This run uses the IHP SG13G2 PDK with a modified .lib file. The gates' delay, capacitance and power values were changed, so the results differ from those of the original IHP SG13G2. The other PDK files (.lef, .gds, wire RC) are unchanged.

<file path="config.mk">
export PLATFORM = ihp-sg13g2
export DESIGN_NAME = fifo_uart_tx_flat
export DESIGN_NICKNAME = d
export VERILOG_FILES = /design/src/rtl/fifo_uart_tx_if.sv /design/src/rtl/fifo_uart_tx.sv /design/src/flat_wrapper.sv
export SDC_FILE = /design/constraint.sdc
export NUM_CORES = 1
export LEC_CHECK = 0
export ABC_AREA = 1
export BUFFER_PORTS_ARGS = -buffer_cell sg13g2_buf_2
export CAP_MARGIN = 20
export CORE_ASPECT_RATIO = 1.1
export CORE_MARGIN = 20
export CORE_UTILIZATION = 45
export DETAILED_ROUTE_END_ITERATION = 16
export GPL_ROUTABILITY_DRIVEN = 0
export LIB_FILES = /design/modified/sg13g2_stdcell_typ_1p20V_25C.lib
export PLACE_DENSITY = 0.65
export SLEW_MARGIN = 15
export SYNTH_ARGS = -nofsm -noshare
export SYNTH_HDL_FRONTEND = slang
export SYNTH_SLANG_ARGS = --single-unit
</file>
<file path="constraint.sdc">
create_clock -name clk -period 1.55 [get_ports clk]
set_input_delay 0.31 -clock clk [delete_from_list [all_inputs] [get_ports clk]]
set_output_delay 0.31 -clock clk [all_outputs]
set_load 0.005 [all_outputs]
</file>
<file path="src/rtl/fifo_uart_tx_if.sv">
// FIFO read-port bundle between a FIFO and its reader.
// The FIFO side (master) supplies registered data and the empty flag.
// The reader side (slave) returns the one-cycle pop strobe.
interface fifo_uart_tx_if #(
  parameter int DATA_WIDTH = 8
);
  logic [DATA_WIDTH-1:0] fifo_data_in;
  logic                  fifo_empty_in;
  logic                  fifo_read_en_out;

  modport master (
    output fifo_data_in,
    output fifo_empty_in,
    input  fifo_read_en_out
  );

  modport slave (
    input  fifo_data_in,
    input  fifo_empty_in,
    output fifo_read_en_out
  );
endinterface

</file>
<file path="src/rtl/fifo_uart_tx.sv">
// FIFO-fed UART transmitter.
// Pops one word per frame from an upstream FIFO and sends it as
// start bit, DATA_WIDTH data bits LSB first, then STOP_BITS stop bits.
// Sequence per frame: IDLE -> POP (strobe) -> LATCH (capture data)
// -> START -> DATA -> STOP -> IDLE. The line output is registered so the
// serial pin never glitches; it goes low on the cycle after LATCH.
module fifo_uart_tx #(
  parameter int DATA_WIDTH   = 8,
  parameter int CLKS_PER_BIT = 16,
  parameter int STOP_BITS    = 1
) (
  input  logic            clk,
  input  logic            rst_n,
  input  logic            enable_in,
  fifo_uart_tx_if.slave   fifo,
  output logic            tx_out,
  output logic            busy_out,
  output logic            done_out
);

  localparam int BAUD_W = (CLKS_PER_BIT > 1) ? $clog2(CLKS_PER_BIT) : 1;
  localparam int BIT_W  = (DATA_WIDTH > 0) ? $clog2(DATA_WIDTH + 1) : 1;

  localparam logic [BAUD_W-1:0] BAUD_LAST = BAUD_W'(CLKS_PER_BIT - 1);
  localparam logic [BAUD_W-1:0] BAUD_PRE  = BAUD_W'(CLKS_PER_BIT - 2);
  localparam logic [BIT_W-1:0]  DATA_LAST = BIT_W'(DATA_WIDTH - 1);
  localparam logic [BIT_W-1:0]  STOP_LAST = BIT_W'(STOP_BITS - 1);

  localparam logic [2:0] S_IDLE  = 3'd0;
  localparam logic [2:0] S_POP   = 3'd1;
  localparam logic [2:0] S_LATCH = 3'd2;
  localparam logic [2:0] S_START = 3'd3;
  localparam logic [2:0] S_DATA  = 3'd4;
  localparam logic [2:0] S_STOP  = 3'd5;

  logic [2:0]            r_state;
  logic [BAUD_W-1:0]     r_baud;
  logic [BIT_W-1:0]      r_bit;
  logic [DATA_WIDTH-1:0] r_shift;
  logic                  r_tx;
  logic                  r_rd_en;
  logic                  r_done;
  logic [DATA_WIDTH-1:0] w_shift_nxt;
  logic                  w_baud_last;

  assign w_shift_nxt = r_shift >> 1;
  assign w_baud_last = (r_baud == BAUD_LAST);

  assign fifo.fifo_read_en_out = r_rd_en;
  assign tx_out                = r_tx;
  assign busy_out              = (r_state != S_IDLE);
  assign done_out              = r_done;

  // Frame sequencer: state, baud/bit counters, shift register and registered outputs.
  // The bit counter indexes data bits in DATA and stop bits in STOP.
  always_ff @(posedge clk or negedge rst_n) begin
    if (!rst_n) begin
      r_state <= S_IDLE;
      r_baud  <= '0;
      r_bit   <= '0;
      r_shift <= '0;
      r_tx    <= 1'b1;
      r_rd_en <= 1'b0;
      r_done  <= 1'b0;
    end else begin
      r_rd_en <= 1'b0;
      r_done  <= 1'b0;
      case (r_state)
        S_IDLE: begin
          r_tx <= 1'b1;
          if (enable_in && !fifo.fifo_empty_in) begin
            r_state <= S_POP;
            r_rd_en <= 1'b1;
          end
        end
        S_POP: begin
          // FIFO presents the popped word after this edge.
          r_state <= S_LATCH;
        end
        S_LATCH: begin
          r_shift <= fifo.fifo_data_in;
          r_baud  <= '0;
          r_tx    <= 1'b0;
          r_state <= S_START;
        end
        S_START: begin
          if (w_baud_last) begin
            r_baud  <= '0;
            r_bit   <= '0;
            r_tx    <= r_shift[0];
            r_state <= S_DATA;
          end else begin
            r_baud <= r_baud + 1'b1;
          end
        end
        S_DATA: begin
          if (w_baud_last) begin
            r_baud  <= '0;
            r_shift <= w_shift_nxt;
            if (r_bit == DATA_LAST) begin
              r_bit   <= '0;
              r_tx    <= 1'b1;
              r_state <= S_STOP;
            end else begin
              r_bit <= r_bit + 1'b1;
              r_tx  <= w_shift_nxt[0];
            end
          end else begin
            r_baud <= r_baud + 1'b1;
          end
        end
        S_STOP: begin
          // Raise done for exactly the final cycle of the last stop bit.
          r_done <= (r_baud == BAUD_PRE) && (r_bit == STOP_LAST);
          if (w_baud_last) begin
            r_baud <= '0;
            if (r_bit == STOP_LAST) begin
              r_bit   <= '0;
              r_state <= S_IDLE;
            end else begin
              r_bit <= r_bit + 1'b1;
            end
          end else begin
            r_baud <= r_baud + 1'b1;
          end
        end
        default: begin
          r_state <= S_IDLE;
          r_tx    <= 1'b1;
        end
      endcase
    end
  end

endmodule

</file>
<file path="src/flat_wrapper.sv">
// flat-port wrapper written by rule: the top's interface ports become plain ports
module fifo_uart_tx_flat 
#(
  parameter int DATA_WIDTH   = 8,
  parameter int CLKS_PER_BIT = 16,
  parameter int STOP_BITS    = 1
)
  (clk, rst_n, enable_in, tx_out, busy_out, done_out, fifo_fifo_data_in, fifo_fifo_empty_in, fifo_fifo_read_en_out);
  fifo_uart_tx_if #(.DATA_WIDTH(DATA_WIDTH)) fifo_i ();
  input  logic clk;
  input  logic rst_n;
  input  logic enable_in;
  output logic tx_out;
  output logic busy_out;
  output logic done_out;
  input wire logic [$bits(fifo_i.fifo_data_in)-1:0] fifo_fifo_data_in;
  input wire logic [$bits(fifo_i.fifo_empty_in)-1:0] fifo_fifo_empty_in;
  output wire logic [$bits(fifo_i.fifo_read_en_out)-1:0] fifo_fifo_read_en_out;
  assign fifo_i.fifo_data_in = fifo_fifo_data_in;
  assign fifo_i.fifo_empty_in = fifo_fifo_empty_in;
  assign fifo_fifo_read_en_out = fifo_i.fifo_read_en_out;
  fifo_uart_tx #(.DATA_WIDTH(DATA_WIDTH), .CLKS_PER_BIT(CLKS_PER_BIT), .STOP_BITS(STOP_BITS)) u_core (.clk(clk), .rst_n(rst_n), .enable_in(enable_in), .fifo(fifo_i), .tx_out(tx_out), .busy_out(busy_out), .done_out(done_out));
endmodule
</file>
<file path="ihp-sg13g2_excerpts/config.mk">
# From ihp-sg13g2/config.mk (excerpt)
# The design's config.mk overrides what is set with ?=.
export DONT_USE_CELLS += \
sg13g2_lgcp_1 \
sg13g2_sighold \
sg13g2_slgcp_1 \
sg13g2_dfrbp_2
export IO_PLACER_V ?= Metal2
export IO_PLACER_H ?= Metal3
export CORE_MARGIN ?= 17.5
export PLACE_DENSITY ?= 0.65
export MIN_ROUTING_LAYER    ?= Metal2
export MAX_ROUTING_LAYER    ?= Metal5
</file>
<file path="ihp-sg13g2_excerpts/tech.lef">
# From ihp-sg13g2/lef/sg13g2_tech.lef (excerpt)
LAYER Metal2
  TYPE ROUTING ;
  DIRECTION VERTICAL ;
  PITCH 0.48 ;
  WIDTH 0.20 ;
END Metal2
LAYER Metal3
  TYPE ROUTING ;
  DIRECTION HORIZONTAL ;
  PITCH 0.42 ;
  WIDTH 0.20 ;
END Metal3
LAYER Metal4
  TYPE ROUTING ;
  DIRECTION VERTICAL ;
  PITCH 0.48 ;
  WIDTH 0.20 ;
END Metal4
LAYER Metal5
  TYPE ROUTING ;
  DIRECTION HORIZONTAL ;
  PITCH 0.42 ;
  WIDTH 0.20 ;
END Metal5
# From ihp-sg13g2/lef/sg13g2_stdcell.lef (excerpt)
SITE CoreSite
  CLASS CORE ;
  SIZE 0.48 BY 3.78 ;
END CoreSite
</file>
<file path="ihp-sg13g2_excerpts/setRC.tcl">
# From ihp-sg13g2/setRC.tcl (excerpt)
# Resistance in kohm and capacitance in pF, per um of wire. Final timing uses extracted values instead.
set_layer_rc -layer Metal2 -resistance 2.53519E-03 -capacitance 1.69121E-04
set_layer_rc -layer Metal3 -resistance 1.54329E-03 -capacitance 1.82832E-04
set_layer_rc -layer Metal4 -resistance 6.31424E-04 -capacitance 1.66454E-04
set_layer_rc -layer Metal5 -resistance 6.84051E-04 -capacitance 8.57431E-05
set_wire_rc -signal -resistance 2.07259E-03 -capacitance 1.73072E-04
set_wire_rc -clock -resistance 2.48603E-03 -capacitance 1.44812E-04
</file>
<file path="ihp-sg13g2_excerpts/modified/cells.lib">
/* modified .lib: these are not the original PDK's values */
/* Excerpt of the modified library that the flow read. It holds, for a selection of cell families,
   the type with the most total area after synthesis of the first run. It also covers part of the
   worst setup path after synthesis of the first run. Some of that path's arcs have their delay
   table, with only the index points near the path's slews and loads. Of an arc's conditions, only
   those that set its delay on the path are kept. Further tables are examples, with their first few
   index points only. Other cells, attributes and tables are omitted. */
/* /design/modified/sg13g2_stdcell_typ_1p20V_25C.lib (modified) */
library (sg13g2_stdcell_typ_1p20V_25C) {
  delay_model : table_lookup;
  capacitive_load_unit (1,pf);
  leakage_power_unit : "1pW";
  time_unit : "1ns";
  voltage_unit : "1V";
  input_threshold_pct_fall : 50;
  input_threshold_pct_rise : 50;
  nom_voltage : 1.2;
  output_threshold_pct_fall : 50;
  output_threshold_pct_rise : 50;
  slew_lower_threshold_pct_fall : 20;
  slew_lower_threshold_pct_rise : 20;
  slew_upper_threshold_pct_fall : 80;
  slew_upper_threshold_pct_rise : 80;
  power_lut_template (POWER_7x7ds1) {
    variable_1 : input_transition_time;
    variable_2 : total_output_net_capacitance;
  }
  lu_table_template (TIMING_DELAY_7x7ds1) {
    variable_1 : input_net_transition;
    variable_2 : total_output_net_capacitance;
  }
  power_lut_template (passive_POWER_7x1ds1) {
    variable_1 : input_transition_time;
  }
  cell (sg13g2_a21oi_1) {
    area : 9.072;
    cell_leakage_power : 66.3967;
    pin (Y) {
      direction : "output";
      function : "!((A1*A2)+B1)";
      max_capacitance : 0.3;
    }
    pin (A1) {
      direction : "input";
      capacitance : 0.00343587;
      rise_capacitance : 0.00340395;
      fall_capacitance : 0.00346779;
    }
    pin (A2) {
      direction : "input";
      capacitance : 0.00347642;
      rise_capacitance : 0.00352923;
      fall_capacitance : 0.0034236;
    }
    pin (B1) {
      direction : "input";
      capacitance : 0.00328125;
      rise_capacitance : 0.00336163;
      fall_capacitance : 0.00320088;
    }
  }
  cell (sg13g2_a21oi_2) {
    area : 14.5152;
    pin (Y) {
      direction : "output";
      function : "!((A1*A2)+B1)";
      max_capacitance : 0.6;
      timing () {
        related_pin : "B1";
        timing_sense : negative_unate;
        timing_type : combinational;
        when : "(A1 * !A2)";
        cell_rise (TIMING_DELAY_7x7ds1) {
          index_1 ("0.0186, 0.0966, 0.174");
          index_2 ("0.001, 0.0468, 0.078");
          values ( \
            "0.0558769, 0.246305, 0.372147", \
            "0.0918155, 0.295283, 0.421449", \
            "0.112825, 0.342406, 0.470038" \
          );
        }
      }
    }
    pin (A1) {
      direction : "input";
      capacitance : 0.00662687;
      rise_capacitance : 0.00656425;
      fall_capacitance : 0.00668947;
    }
    pin (A2) {
      direction : "input";
      capacitance : 0.00693152;
      rise_capacitance : 0.00703535;
      fall_capacitance : 0.00682769;
    }
    pin (B1) {
      direction : "input";
      capacitance : 0.00642973;
      rise_capacitance : 0.00659108;
      fall_capacitance : 0.00626836;
    }
  }
  cell (sg13g2_buf_4) {
    area : 14.5152;
    cell_leakage_power : 246.268;
    pin (X) {
      direction : "output";
      function : "A";
      max_capacitance : 1.2;
      timing () {
        related_pin : "A";
        timing_sense : positive_unate;
        timing_type : combinational;
        cell_rise (TIMING_DELAY_7x7ds1) {
          index_1 ("0.0186, 0.0966, 0.174");
          index_2 ("0.001, 0.0936, 0.156");
          values ( \
            "0.0822007, 0.169908, 0.220973", \
            "0.130572, 0.219651, 0.270451", \
            "0.1648, 0.256747, 0.307351" \
          );
        }
      }
    }
    pin (A) {
      direction : "input";
      capacitance : 0.00314683;
      rise_capacitance : 0.00328032;
      fall_capacitance : 0.00301334;
    }
  }
  cell (sg13g2_dfrbpq_1) {
    area : 48.9888;
    cell_leakage_power : 250.153;
    pin (Q) {
      direction : "output";
      function : "IQ";
      max_capacitance : 0.3;
      timing () {
        related_pin : "CLK";
        timing_sense : non_unate;
        timing_type : rising_edge;
        cell_rise (TIMING_DELAY_7x7ds1) {
          index_1 ("0.0186, 0.0966");
          index_2 ("0.001, 0.0234, 0.039, 0.0648");
          values ( \
            "0.256352, 0.363352, 0.43439, 0.552257", \
            "0.317968, 0.425911, 0.49714, 0.614419" \
          );
        }
      }
    }
    pin (CLK) {
      direction : "input";
      capacitance : 0.00299125;
      rise_capacitance : 0.0032069;
      fall_capacitance : 0.00273967;
      internal_power () {
        rise_power (passive_POWER_7x1ds1) {
          index_1 ("0.0186, 0.0966, 0.174");
          values ( \
            "0.0108259, 0.0104473, 0.0104732" \
          );
        }
      }
    }
    pin (D) {
      direction : "input";
      capacitance : 0.00153319;
      rise_capacitance : 0.00152229;
      fall_capacitance : 0.0015441;
    }
    pin (RESET_B) {
      direction : "input";
      capacitance : 0.00549359;
      rise_capacitance : 0.00550432;
      fall_capacitance : 0.00548465;
    }
    ff (IQ,IQN) {
      clear : "RESET_B'";
      clocked_on : "CLK";
      next_state : "D";
    }
  }
  cell (sg13g2_inv_1) {
    area : 5.4432;
    cell_leakage_power : 31.5016;
    pin (Y) {
      direction : "output";
      function : "!(A)";
      max_capacitance : 0.3;
      timing () {
        related_pin : "A";
        timing_sense : negative_unate;
        timing_type : combinational;
        cell_rise (TIMING_DELAY_7x7ds1) {
          index_1 ("0.0186, 0.0966, 0.174");
          index_2 ("0.001, 0.0234, 0.039");
          values ( \
            "0.0215929, 0.0891417, 0.134544", \
            "0.0418251, 0.133748, 0.180959", \
            "0.0519323, 0.169082, 0.221799" \
          );
        }
      }
      internal_power () {
        related_pin : "A";
        rise_power (POWER_7x7ds1) {
          index_1 ("0.0186, 0.0966");
          index_2 ("0.001, 0.0234, 0.039");
          values ( \
            "0.00104768, 0.00134725, 0.00134313", \
            "0.00104736, 0.00118049, 0.00123338" \
          );
        }
      }
    }
    pin (A) {
      direction : "input";
      capacitance : 0.00309685;
      rise_capacitance : 0.00315274;
      fall_capacitance : 0.00304097;
    }
  }
  cell (sg13g2_nand2_1) {
    area : 7.2576;
    cell_leakage_power : 43.8726;
    pin (Y) {
      direction : "output";
      function : "!(A*B)";
      max_capacitance : 0.3;
      internal_power () {
        related_pin : "B";
        rise_power (POWER_7x7ds1) {
          index_1 ("0.0186, 0.0966, 0.174");
          index_2 ("0.001, 0.0234");
          values ( \
            "0.000997438, 0.00107288", \
            "0.000919433, 0.00100327", \
            "0.000978921, 0.00097174" \
          );
        }
      }
    }
    pin (A) {
      direction : "input";
      capacitance : 0.00245304;
      rise_capacitance : 0.00248849;
      fall_capacitance : 0.00241759;
    }
    pin (B) {
      direction : "input";
      capacitance : 0.0025314;
      rise_capacitance : 0.00263163;
      fall_capacitance : 0.00243117;
    }
  }
  cell (sg13g2_nand2_2) {
    area : 10.8864;
    pin (Y) {
      direction : "output";
      function : "!(A*B)";
      max_capacitance : 0.6;
      timing () {
        related_pin : "B";
        timing_sense : negative_unate;
        timing_type : combinational;
        cell_fall (TIMING_DELAY_7x7ds1) {
          index_1 ("0.174, 0.3294");
          index_2 ("0.001, 0.0468, 0.078");
          values ( \
            "0.0884079, 0.252129, 0.339945", \
            "0.109297, 0.316876, 0.415234" \
          );
        }
      }
    }
    pin (A) {
      direction : "input";
      capacitance : 0.00475288;
      rise_capacitance : 0.00483159;
      fall_capacitance : 0.00467418;
    }
    pin (B) {
      direction : "input";
      capacitance : 0.00485616;
      rise_capacitance : 0.00505946;
      fall_capacitance : 0.00465286;
    }
  }
  cell (sg13g2_nand3_1) {
    area : 9.072;
    pin (Y) {
      direction : "output";
      function : "!(A*B*C)";
      max_capacitance : 0.3;
      timing () {
        related_pin : "A";
        timing_sense : negative_unate;
        timing_type : combinational;
        cell_fall (TIMING_DELAY_7x7ds1) {
          index_1 ("0.174, 0.3294, 0.6408");
          index_2 ("0.001, 0.0234");
          values ( \
            "0.107042, 0.315411", \
            "0.135183, 0.389009", \
            "0.17606, 0.502111" \
          );
        }
      }
    }
    pin (A) {
      direction : "input";
      capacitance : 0.0024478;
      rise_capacitance : 0.00247838;
      fall_capacitance : 0.00241723;
    }
    pin (B) {
      direction : "input";
      capacitance : 0.00255807;
      rise_capacitance : 0.00264767;
      fall_capacitance : 0.00246846;
    }
    pin (C) {
      direction : "input";
      capacitance : 0.00253229;
      rise_capacitance : 0.00263521;
      fall_capacitance : 0.00242938;
    }
  }
  cell (sg13g2_nor2_1) {
    area : 7.2576;
    cell_leakage_power : 83.7527;
    pin (Y) {
      direction : "output";
      function : "!(A+B)";
      max_capacitance : 0.3;
      timing () {
        related_pin : "A";
        timing_sense : negative_unate;
        timing_type : combinational;
        cell_rise (TIMING_DELAY_7x7ds1) {
          index_1 ("0.0186, 0.0966");
          index_2 ("0.001, 0.0234");
          values ( \
            "0.0562102, 0.231709", \
            "0.0879182, 0.273414" \
          );
        }
      }
    }
    pin (A) {
      direction : "input";
      capacitance : 0.00276702;
      rise_capacitance : 0.00274108;
      fall_capacitance : 0.00279295;
    }
    pin (B) {
      direction : "input";
      capacitance : 0.00265634;
      rise_capacitance : 0.00272342;
      fall_capacitance : 0.00258926;
    }
  }
  cell (sg13g2_o21ai_1) {
    area : 9.072;
    cell_leakage_power : 122.841;
    pin (Y) {
      direction : "output";
      function : "!((A1+A2)*B1)";
      max_capacitance : 0.3;
      timing () {
        related_pin : "A1";
        timing_sense : negative_unate;
        timing_type : combinational;
        cell_rise (TIMING_DELAY_7x7ds1) {
          index_1 ("0.0186, 0.0966");
          index_2 ("0.001, 0.0234, 0.039");
          values ( \
            "0.106278, 0.355567, 0.526265", \
            "0.151604, 0.407091, 0.578238" \
          );
        }
      }
    }
    pin (A1) {
      direction : "input";
      capacitance : 0.00407958;
      rise_capacitance : 0.00419166;
      fall_capacitance : 0.00396749;
    }
    pin (A2) {
      direction : "input";
      capacitance : 0.00404213;
      rise_capacitance : 0.00426832;
      fall_capacitance : 0.00381593;
    }
    pin (B1) {
      direction : "input";
      capacitance : 0.00388365;
      rise_capacitance : 0.00399254;
      fall_capacitance : 0.00377476;
    }
  }
}
</file>
(results with the modified .lib)
Word-level counts from Yosys, hierarchy flattened:

Index checks and enable logic that the tools add are counted.

* multiply operators: 0
* reductions and logical operators: 15
* shift-type cells: 0
* div/mod/pow operators: 0
* bitwise operators: 1
* equality and inequality tests: 14
* muxes and demuxes: 24
* add/sub/neg operators: 2
* order comparisons: 0

Operator list (count)
* $mux 4: 6
* $mux 3: 6
* $pmux 3 s6: 1
* $pmux 8 s2: 1
* $ne 2x1->1 const B: 6
* $pmux 4 s3: 1
* $add 4x1->4 const B: 2
* $eq 4x4->1 const B: 2
* $mux 8: 1
* $pmux 4 s2: 1
* $eq 3x2->1 const B: 2
* $eq 3x3->1 const B: 2
* $mux 1: 6
* $reduce_and 6->1: 1
* $reduce_bool 3->1: 2
* $eq 4x3->1 const B: 1
* $logic_not 4->1: 1
* $pmux 1 s4: 1
* $reduce_and 4->1: 1
* $reduce_bool 2->1: 2
* $eq 3x1->1 const B: 1
* $logic_not 3->1: 1
* $reduce_and 3->1: 1
* $reduce_or 3->1: 1
* other kinds (5): 6

* RAM bits: 0
* bits of input ports: 12
* output and inout bits: 4
* word-level logic and storage cells: 63
* ROM bits: 0
* memories: 0
* register bits: 22
* bits in latches: 0

Logic depth before layout (Yosys ltp):

Gate-level depths: netlist of the first run.

* depth in word-level cells: 4
* depth in mapped cells: 10
* depth with buffers taken out: 10

Worst setup path after synthesis of the first run:

OpenSTA, ideal clock, no wires.

* kind: register to register
* from: reg u_core.r_state[2]
* to: reg u_core.r_shift[0]
* cell stages (with the launch flop): 7
* slack: 281 ps
* period minus slack after synthesis: 1269 ps
* library setup time: 202 ps
* buffers on the path: 0
* data required time: 1348 ps
* arrival time: 1067 ps
* path through: dfrbpq_1 nand2_2 nand2_2 nand2_2 a21oi_2 nand3_1 nand2_1

* longest elaborated chain between the ends: 3
* elaborated cells between the ends (all ways): 6
* those cells by class: eq/ne: 3; mux: 1; reduce/logical: 2

RTL lines
* start: declaration: RTL line fifo_uart_tx.sv:36 `logic [2:0] r_state;`
* start signal: assignment: RTL line fifo_uart_tx.sv:58 `r_state <= S_IDLE;`
* start signal: assignment: RTL line fifo_uart_tx.sv:72 `r_state <= S_POP;`
* start signal: assignment: RTL line fifo_uart_tx.sv:78 `r_state <= S_LATCH;`
* $eq 3x3->1 or $eq 3x2->1 (tied branches): RTL line fifo_uart_tx.sv:68 `case (r_state)`
* $ne 2x1->1 (no line) or $reduce_bool 2->1 (tied branches)
* $reduce_and 2->1 (no line)
* end signal: assignment: RTL line fifo_uart_tx.sv:81 `r_shift <= fifo.fifo_data_in;`
* end signal: assignment: RTL line fifo_uart_tx.sv:99 `r_shift <= w_shift_nxt;`
* end: declaration: RTL line fifo_uart_tx.sv:39 `logic [DATA_WIDTH-1:0] r_shift;`

Parallel ways exist; a longest one is shown, timed or not.
A chain may end at the register's enable or synchronous reset.

Worst setup path after layout of the first run:

* from: reg u_core.r_state[1]
* to: reg u_core.r_shift[5]

Same word-level chain as after synthesis.

Use of the excerpt's cells after synthesis of the first run:

Instances and area
* dfrbpq_1: count 22, area 1077.8 um2
* nand2_1: count 59, area 428.2 um2
* inv_1: count 28, area 152.4 um2
* nor2_1: count 14, area 101.6 um2
* a21oi_1: count 11, area 99.8 um2
* nand2_2: count 8, area 87.1 um2
* nand3_1: count 9, area 81.6 um2
* o21ai_1: count 2, area 18.1 um2
* a21oi_2: count 1, area 14.5 um2
* buf_4: count 1, area 14.5 um2
* types not in the excerpt (7): count 18, area 177.8 um2
* all cells: count 173, area 2253.5 um2

Slew, load and delay along the worst setup path after synthesis of the first run:

OpenSTA, ideal clock, no wires.

* kind: register to register
* launch clock arrival: 0.0000 ns

Arcs
* dfrbpq_1: timing arc CLK -> Q, edge in and out rise -> rise, input transition 0.0000 ns, load 0.0260 pF, arc delay 0.3602 ns
* nand2_2: timing arc B -> Y, edge in and out rise -> fall, input transition 0.1861 ns, load 0.0155 pF, arc delay 0.1429 ns
* nand2_2: timing arc A -> Y, edge in and out fall -> rise, input transition 0.0944 ns, load 0.0201 pF, arc delay 0.0948 ns
* nand2_2: timing arc A -> Y, edge in and out rise -> fall, input transition 0.0789 ns, load 0.0063 pF, arc delay 0.0717 ns
* a21oi_2: timing arc B1 -> Y, edge in and out fall -> rise, input transition 0.0526 ns, load 0.0331 pF, arc delay 0.2089 ns
* nand3_1: timing arc A -> Y, edge in and out rise -> fall, input transition 0.2266 ns, load 0.0024 pF, arc delay 0.1307 ns
* nand2_1: timing arc A -> Y, edge in and out fall -> rise, input transition 0.0997 ns, load 0.0015 pF, arc delay 0.0577 ns

* arrival time: 1.0668 ns
* data required time: 1.3482 ns
* slack: 0.2814 ns

(results with the modified .lib)
==> metrics.md, run 1 <==
| Metric | Value |
|---|---|
| ANT cells | `0` |
| Switching Fraction | `33.4%` |
| Critical Path Source Type | `register` |
| Pwr per Cell Area | `770 mW/mm^2` |
| Clock Path Buffers | `2` |
| Outcome | `finished, final reports clean` |
| Worst R2R Setup Slack | `0.13 ns` |
| Multi-input logic area | `976 um^2` |
| Placed Instances | `197` |
| Unrepaired setup endpoints after global routing | `yes` |
| P&R area growth vs syn | `12.6%` |
| Mapped Nets | `185` |
| Drt first-iter violations | `56` |
| Max-fanout violation count | `0` |
| Core area | `0.00457 mm^2` |
| DRC violations left | `0` |
| Cell mode on critical path | `nand2_1` |
| WL/cell | `18.4 um` |
| Final ANT Viol Nets | `0` |
| CP Capture Type | `register` |
| Total number of vias | `1,062` |
| Layout Skew | `0.00928 ns` |
| Pre-antenna DRT Iters | `4` |
| FF+latch count, synth | `22` |
| Vias in the first global route | `1,082` |
| Final hold slack | `0.280 ns` |
| Initial Util | `49.3%` |
| Dpl hpwl | `3.05 mm` |
| Pre-CTS setup slack | `0.0274 ns` |
| Final Slew Violations | `0` |
| Critical path class | `register to register` |
| Post-synthesis cell type count | `17` |
| Ys Warns | `1` |
| NetSw | `0.654 mW` |
| CP max-delay cell | `dfrbpq_2` |
| Post-CTS Hold Fix Bufs | `0` |
| CP peak stage delay | `0.40 ns` |
| Gr ovfl total | `0` |
| Post-synthesis cell area | `0.00225 mm^2` |
| Gate power share | `31.8%` |
| Int Pwr | `1.30 mW` |
| Filler Cells Inserted | `283` |
| Sequential area share after synthesis | `47.8%` |
| Global-route wire length before repair | `6.20 mm` |
| Fmax achieved | `0.706 GHz` |
| Worst slew pin tran | `0.291 ns` |
| Crit path arrival time | `1.47 ns` |
| Tmin final | `1.42 ns` |
| Leak | `75.4 nW` |
| Post-DR vias/cell | `5.13` |
| PortBufs | `15` |
| Flop pwr share | `58.4%` |
| Critical path cell sequence | `nor2_2, nand2_2, buf_2, buf_1, nor2_1, a21oi_1, nand2_1, nand2_1` |
| Relative slew slack | `88.4%` |
| IO Pins | `16` |
| Standard-cell rows | `18` |
| Avg Cell Area, Syn | `13.0 um^2` |
| Share of cells above drive strength 1 | `19.8%` |
| Max VDD drop | `14,100 uV` |
| CTS root buffer | `buf_2` |
| Fin worst setup slack | `0.134 ns` |
| Initial antenna violation count | `0` |
| WP data required | `1.61 ns` |
| Fin crit share | `91.4%` |
| Mapped Cells | `173` |
| Clock network fraction of total power | `9.8%` |
| Most frequent cells in the layout | `nand2_1 (59), inv_1 (30), buf_2 (22)` |
| Global Route Usage Sum | `4.73%` |
| Final setup vio count | `0` |
| Storage cell area | `0.00108 mm^2` |
| CTS tree | `done` |
| Clk sink count | `22` |
| Final core occ | `55.5%` |
| Width of the die | `107 um` |
| Final net count | `219` |
| Most common cell after layout, fill and taps aside | `nand2_1` |
| Final wirelength | `3.80 mm` |
| H-tree Lvls | `2` |
| Worst skew pair latency | `0.24 ns` |
| Die Y | `114 um` |
| Max cap viols | `0` |
| Tapcells | `0` |
| CTS Buf Count | `5` |
| Die area | `0.0123 mm^2` |
| CP max FO | `8` |
| Worst Hold Class | `input pin to register` |
| Pin count of the biggest net entering global routing | `9` |
| Final hold violations | `0` |
| Non-filler instance count after layout | `207` |
| Clock-pin slew on the worst setup and hold paths | `0.08 ns` |
-- path summary, 6_finish.rpt --
check,to,cells after the start,from
hold reg to reg,u_core.r_shift[4],2,u_core.r_shift[4]
max in group asynchronous,u_core.r_shift[4],2,rst_n
hold / removal,u_core.fifo.fifo_read_en_out,3,enable_in
min in group asynchronous,u_core.r_bit[0],1,rst_n
setup reg to reg,u_core.r_shift[5],8,u_core.r_state[1]
setup / recovery,u_core.r_shift[5],8,u_core.r_state[1]
-- what timing repair did --
action	in CTS	in global routing
setup buffers	0	3
pin swaps	0	1
gates resized for setup	1	3
endpoints found under the setup margin	2	10
-- power by group through the flow --
stage               Combinational [mW]  Clock, mW  Sequential (mW)
floorplan                        0.417          0             1.12
global placement                 0.573          0             1.14
detailed placement               0.600          0             1.15
CTS                              0.604      0.198             1.14
global route                     0.736      0.220             1.15
finish                           0.623      0.192             1.14
-- kinds of logic (layout without fill, tap and decap cells) --
group                  count (synthesis)  in the layout  share of synthesized area (%)
flip-flops                            22             22                           47.8
buffers and inverters                 33             67                           9.02
AO/OA/AOI/OAI                         14             14                           5.88
AND/OR/NAND/NOR                      104            104                           37.3
-- cell usage after synthesis --
library cell	n	share of area, %
inv_1	28	6.8
nor4_1	2	0.97
buf_4	1	0.64
dfrbpq_1	22	48
nand2b_1	7	2.8
nand3b_1	2	1.1
inv_2	2	0.64
o21ai_1	2	0.81
nor2_2	2	0.97
nand2_1	59	19
nand2_2	8	3.9
a21oi_1	11	4.4
nor3_1	1	0.40
a21oi_2	1	0.64
inv_4	2	0.97
nand3_1	9	3.6
nor2_1	14	4.5
-- critical path, delay by kind of cell, from the launching register on --
kind | cells | cell delay (ns)
and+or+nand+nor | 5 | 0.47
DFF | 1 | 0.40
buffers and inverters | 2 | 0.30
AOI/OAI and AO/OA | 1 | 0.07
-- final cells by class --
cell class	count	area share [%]
repair buffers	28	9.22
clock buffers	5	1.79
multi-input cells	118	38.5
flip-flops and latches	22	42.7
inverters	32	7.43
clock inverters	2	0.429
-- per-stage QoR --
| step | area [um^2] | power, mW | TNS (ns) |
|---|---|---|---|
| after floorplan | 2250 | 1.54 | 0 |
| after global placement | 2450 | 1.72 | 0 |
| after detailed placement | 2450 | 1.75 | 0 |
| after CTS | 2510 | 1.94 | 0 |
| after global routing | 2540 | 2.11 | -0.0391 |
| final | 2540 | 1.96 | 0 |
-- registers in the layout (all words and copies together) (netlist names) --
| name | count |
|---|---|
| u_core.r_shift | 8 |
| u_core.r_state | 3 |
| u_core.r_bit | 4 |
| u_core.tx_out | 1 |
| u_core.r_baud | 4 |
| u_core.fifo.fifo_read_en_out | 1 |
| u_core.done_out | 1 |
-- layer usage --
| metal | vias up | wire length [um] | GRT usage, % |
|---|---|---|---|
| Metal1 | 608 | - | - |
| Metal2 | 444 | 2090 | 12.3 |
| Metal3 | 10 | 1670 | 7.22 |
| Metal4 | 0 | 38 | 0 |
| Metal5 | - | 0 | 0 |
Power figures use the tool's default switching activity.
==> run 2, diff against run 1 <==
SETUP_SLACK_MARGIN = 0.2   (was unset)
(results with the modified .lib)
==> metrics.md, run 2 (same netlist as run 1, synthesis figures left out) <==
| Metric | Value |
|---|---|
| Clock Path Buffers | `2` |
| Initial antenna violation count | `0` |
| Worst slew pin tran | `0.287 ns` |
| Width of the die | `107 um` |
| Largest Register | `u_core.r_shift` |
| Max-fanout violation count | `0` |
| Gate power share | `41.0%` |
| Vias in the first global route | `1,105` |
| CTS Buf Count | `5` |
| Die area | `0.0123 mm^2` |
| Final hold violations | `0` |
| Tmin final | `1.44 ns` |
| Placed Area | `0.00245 mm^2` |
| CTS root buffer | `buf_2` |
| Worst skew pair latency | `0.23 ns` |
| Max VDD drop | `13,400 uV` |
| Total number of vias | `1,180` |
| Final setup vio count | `0` |
| DRC violations left | `0` |
| WL/cell | `19.7 um` |
| Post-DR vias/cell | `5.27` |
| Most frequent cells in the layout | `nand2_2 (35), nand2_1 (32), inv_1 (28)` |
| Unrepaired setup endpoints after global routing | `yes` |
| Critical Path Source Type | `register` |
| Max cap viols | `0` |
| Flop pwr share | `50.6%` |
| Worst Hold Class | `input pin to register` |
| Outcome | `finished, final reports clean` |
| Dpl hpwl | `3.05 mm` |
| Critical path class | `register to register` |
| Max reg flops | `8` |
| Pwr per Cell Area | `784 mW/mm^2` |
| Global Route Usage Sum | `4.81%` |
| Global-route wire length before repair | `6.31 mm` |
| Standard-cell rows | `18` |
| Post-CTS Hold Fix Bufs | `0` |
| ANT cells | `0` |
| Fmax achieved | `0.695 GHz` |
| WP data required | `1.62 ns` |
| H-tree Lvls | `2` |
| Share of cells above drive strength 1 | `40.2%` |
| Crit path arrival time | `1.51 ns` |
| Relative slew slack | `88.6%` |
| Final Slew Violations | `0` |
| Core area | `0.00457 mm^2` |
| Pre-antenna DRT Iters | `4` |
| CTS tree | `done` |
| Final wirelength | `4.40 mm` |
| Pin count of the biggest net entering global routing | `9` |
| Setup_tns | `0 ns` |
| Top Registers | `u_core.r_shift (8), u_core.r_baud (4), u_core.r_bit (4)` |
| PortBufs | `15` |
| Int Pwr | `1.47 mW` |
| Leak | `67.5 nW` |
| CP Capture Type | `register` |
| Clock-pin slew on the worst setup and hold paths | `0.08 ns` |
| Clock network fraction of total power | `8.4%` |
| Die Y | `114 um` |
| Fin crit share | `92.9%` |
| Layout Skew | `0.0101 ns` |
| Clk sink count | `22` |
| Most common cell after layout, fill and taps aside | `nand2_2` |
| Switching Fraction | `35.4%` |
| CP max FO | `5` |
| Tapcells | `0` |
| NetSw | `0.803 mW` |
| Cell area after layout | `0.00290 mm^2` |
| Gr ovfl total | `0` |
| Initial Util | `49.3%` |
| IO Pins | `16` |
| Drt first-iter violations | `87` |
| Final ANT Viol Nets | `0` |
| P&R area growth vs syn | `28.5%` |
| Final net count | `236` |
## run 2: path summary, 6_finish.rpt
| check | start | slack (ns) | to | depth (start not counted) |
|---|---|---|---|---|
| max | u_core.r_state[1] | 0.11 | u_core.r_state[2] | 11 |
| min | enable_in | 0.29 | u_core.fifo.fifo_read_en_out | 3 |
| max reg2reg | u_core.r_state[1] | 0.11 | u_core.r_state[2] | 11 |
| min reg2reg | u_core.r_shift[0] | 0.48 | u_core.r_shift[0] | 2 |
| max in group asynchronous | rst_n | 0.76 | u_core.r_shift[4] | 2 |
| min in group asynchronous | rst_n | 0.38 | u_core.r_bit[0] | 1 |
## run 2: power by group through the flow
| stage | registers [mW] | logic [mW] | clock network [mW] |
|---|---|---|---|
| 2_1_floorplan | 1.12 | 0.417 | 0 |
| 3_3_place_gp | 1.14 | 0.573 | 0 |
| 3_5_place_dp | 1.15 | 0.600 | 0 |
| 4_1_cts | 1.14 | 0.656 | 0.198 |
| 5_1_grt | 1.16 | 1.05 | 0.220 |
| 6_report | 1.15 | 0.931 | 0.190 |
## run 2: cell type report
| type | instances | area, um^2 |
|---|---|---|
| clock inverters | 2 | 10.9 |
| repair buffers | 45 | 419 |
| flip-flops and latches | 22 | 1090 |
| multi-input cells | 118 | 1130 |
| fillers | 264 | 1680 |
| inverters | 32 | 207 |
| clock buffers | 5 | 45.4 |
## run 2: what timing repair did
action                                  4_1_cts  5_1_grt
resized for setup                             7       51
setup buffers                                 7       13
endpoints found under the setup margin       16       16
pin swaps                                     3       10
## run 2: routing by layer
metal | wire length (um) | vias up | part of all wire [%] | track usage, %
Metal1 | - | 642 | - | -
Metal2 | 2430 | 510 | 55 | 12.6
Metal3 | 1810 | 28 | 41 | 7.25
Metal4 | 164 | 0 | 3.7 | 0
Metal5 | 0 | - | 0 | 0
## run 2: critical path, stage by stage (launching register included)
cell      delay [ns]
dfrbpq_2        0.37
buf_1           0.11
nor2_2          0.10
buf_1           0.11
nand3_1         0.14
nand2_2         0.09
nor2_2          0.08
buf_2           0.11
inv_1           0.03
nand2_1         0.06
nand2_2         0.05
inv_1           0.03
## run 2: per-stage QoR
step | worst slack (ns) | hold WS (ns) | power [mW] | std cells | util (%)
after floorplan | 0.281 | 0.412 | 1.54 | 173 | -
after global placement | 0.0730 | 0.433 | 1.72 | 197 | 53.6
after detailed placement | 0.0274 | 0.443 | 1.75 | 197 | 53.6
after CTS | 0.182 | 0.281 | 1.99 | 211 | 56.4
after global routing | 0.00272 | 0.284 | 2.43 | 224 | 63.3
final | 0.110 | 0.287 | 2.27 | 224 | 63.3
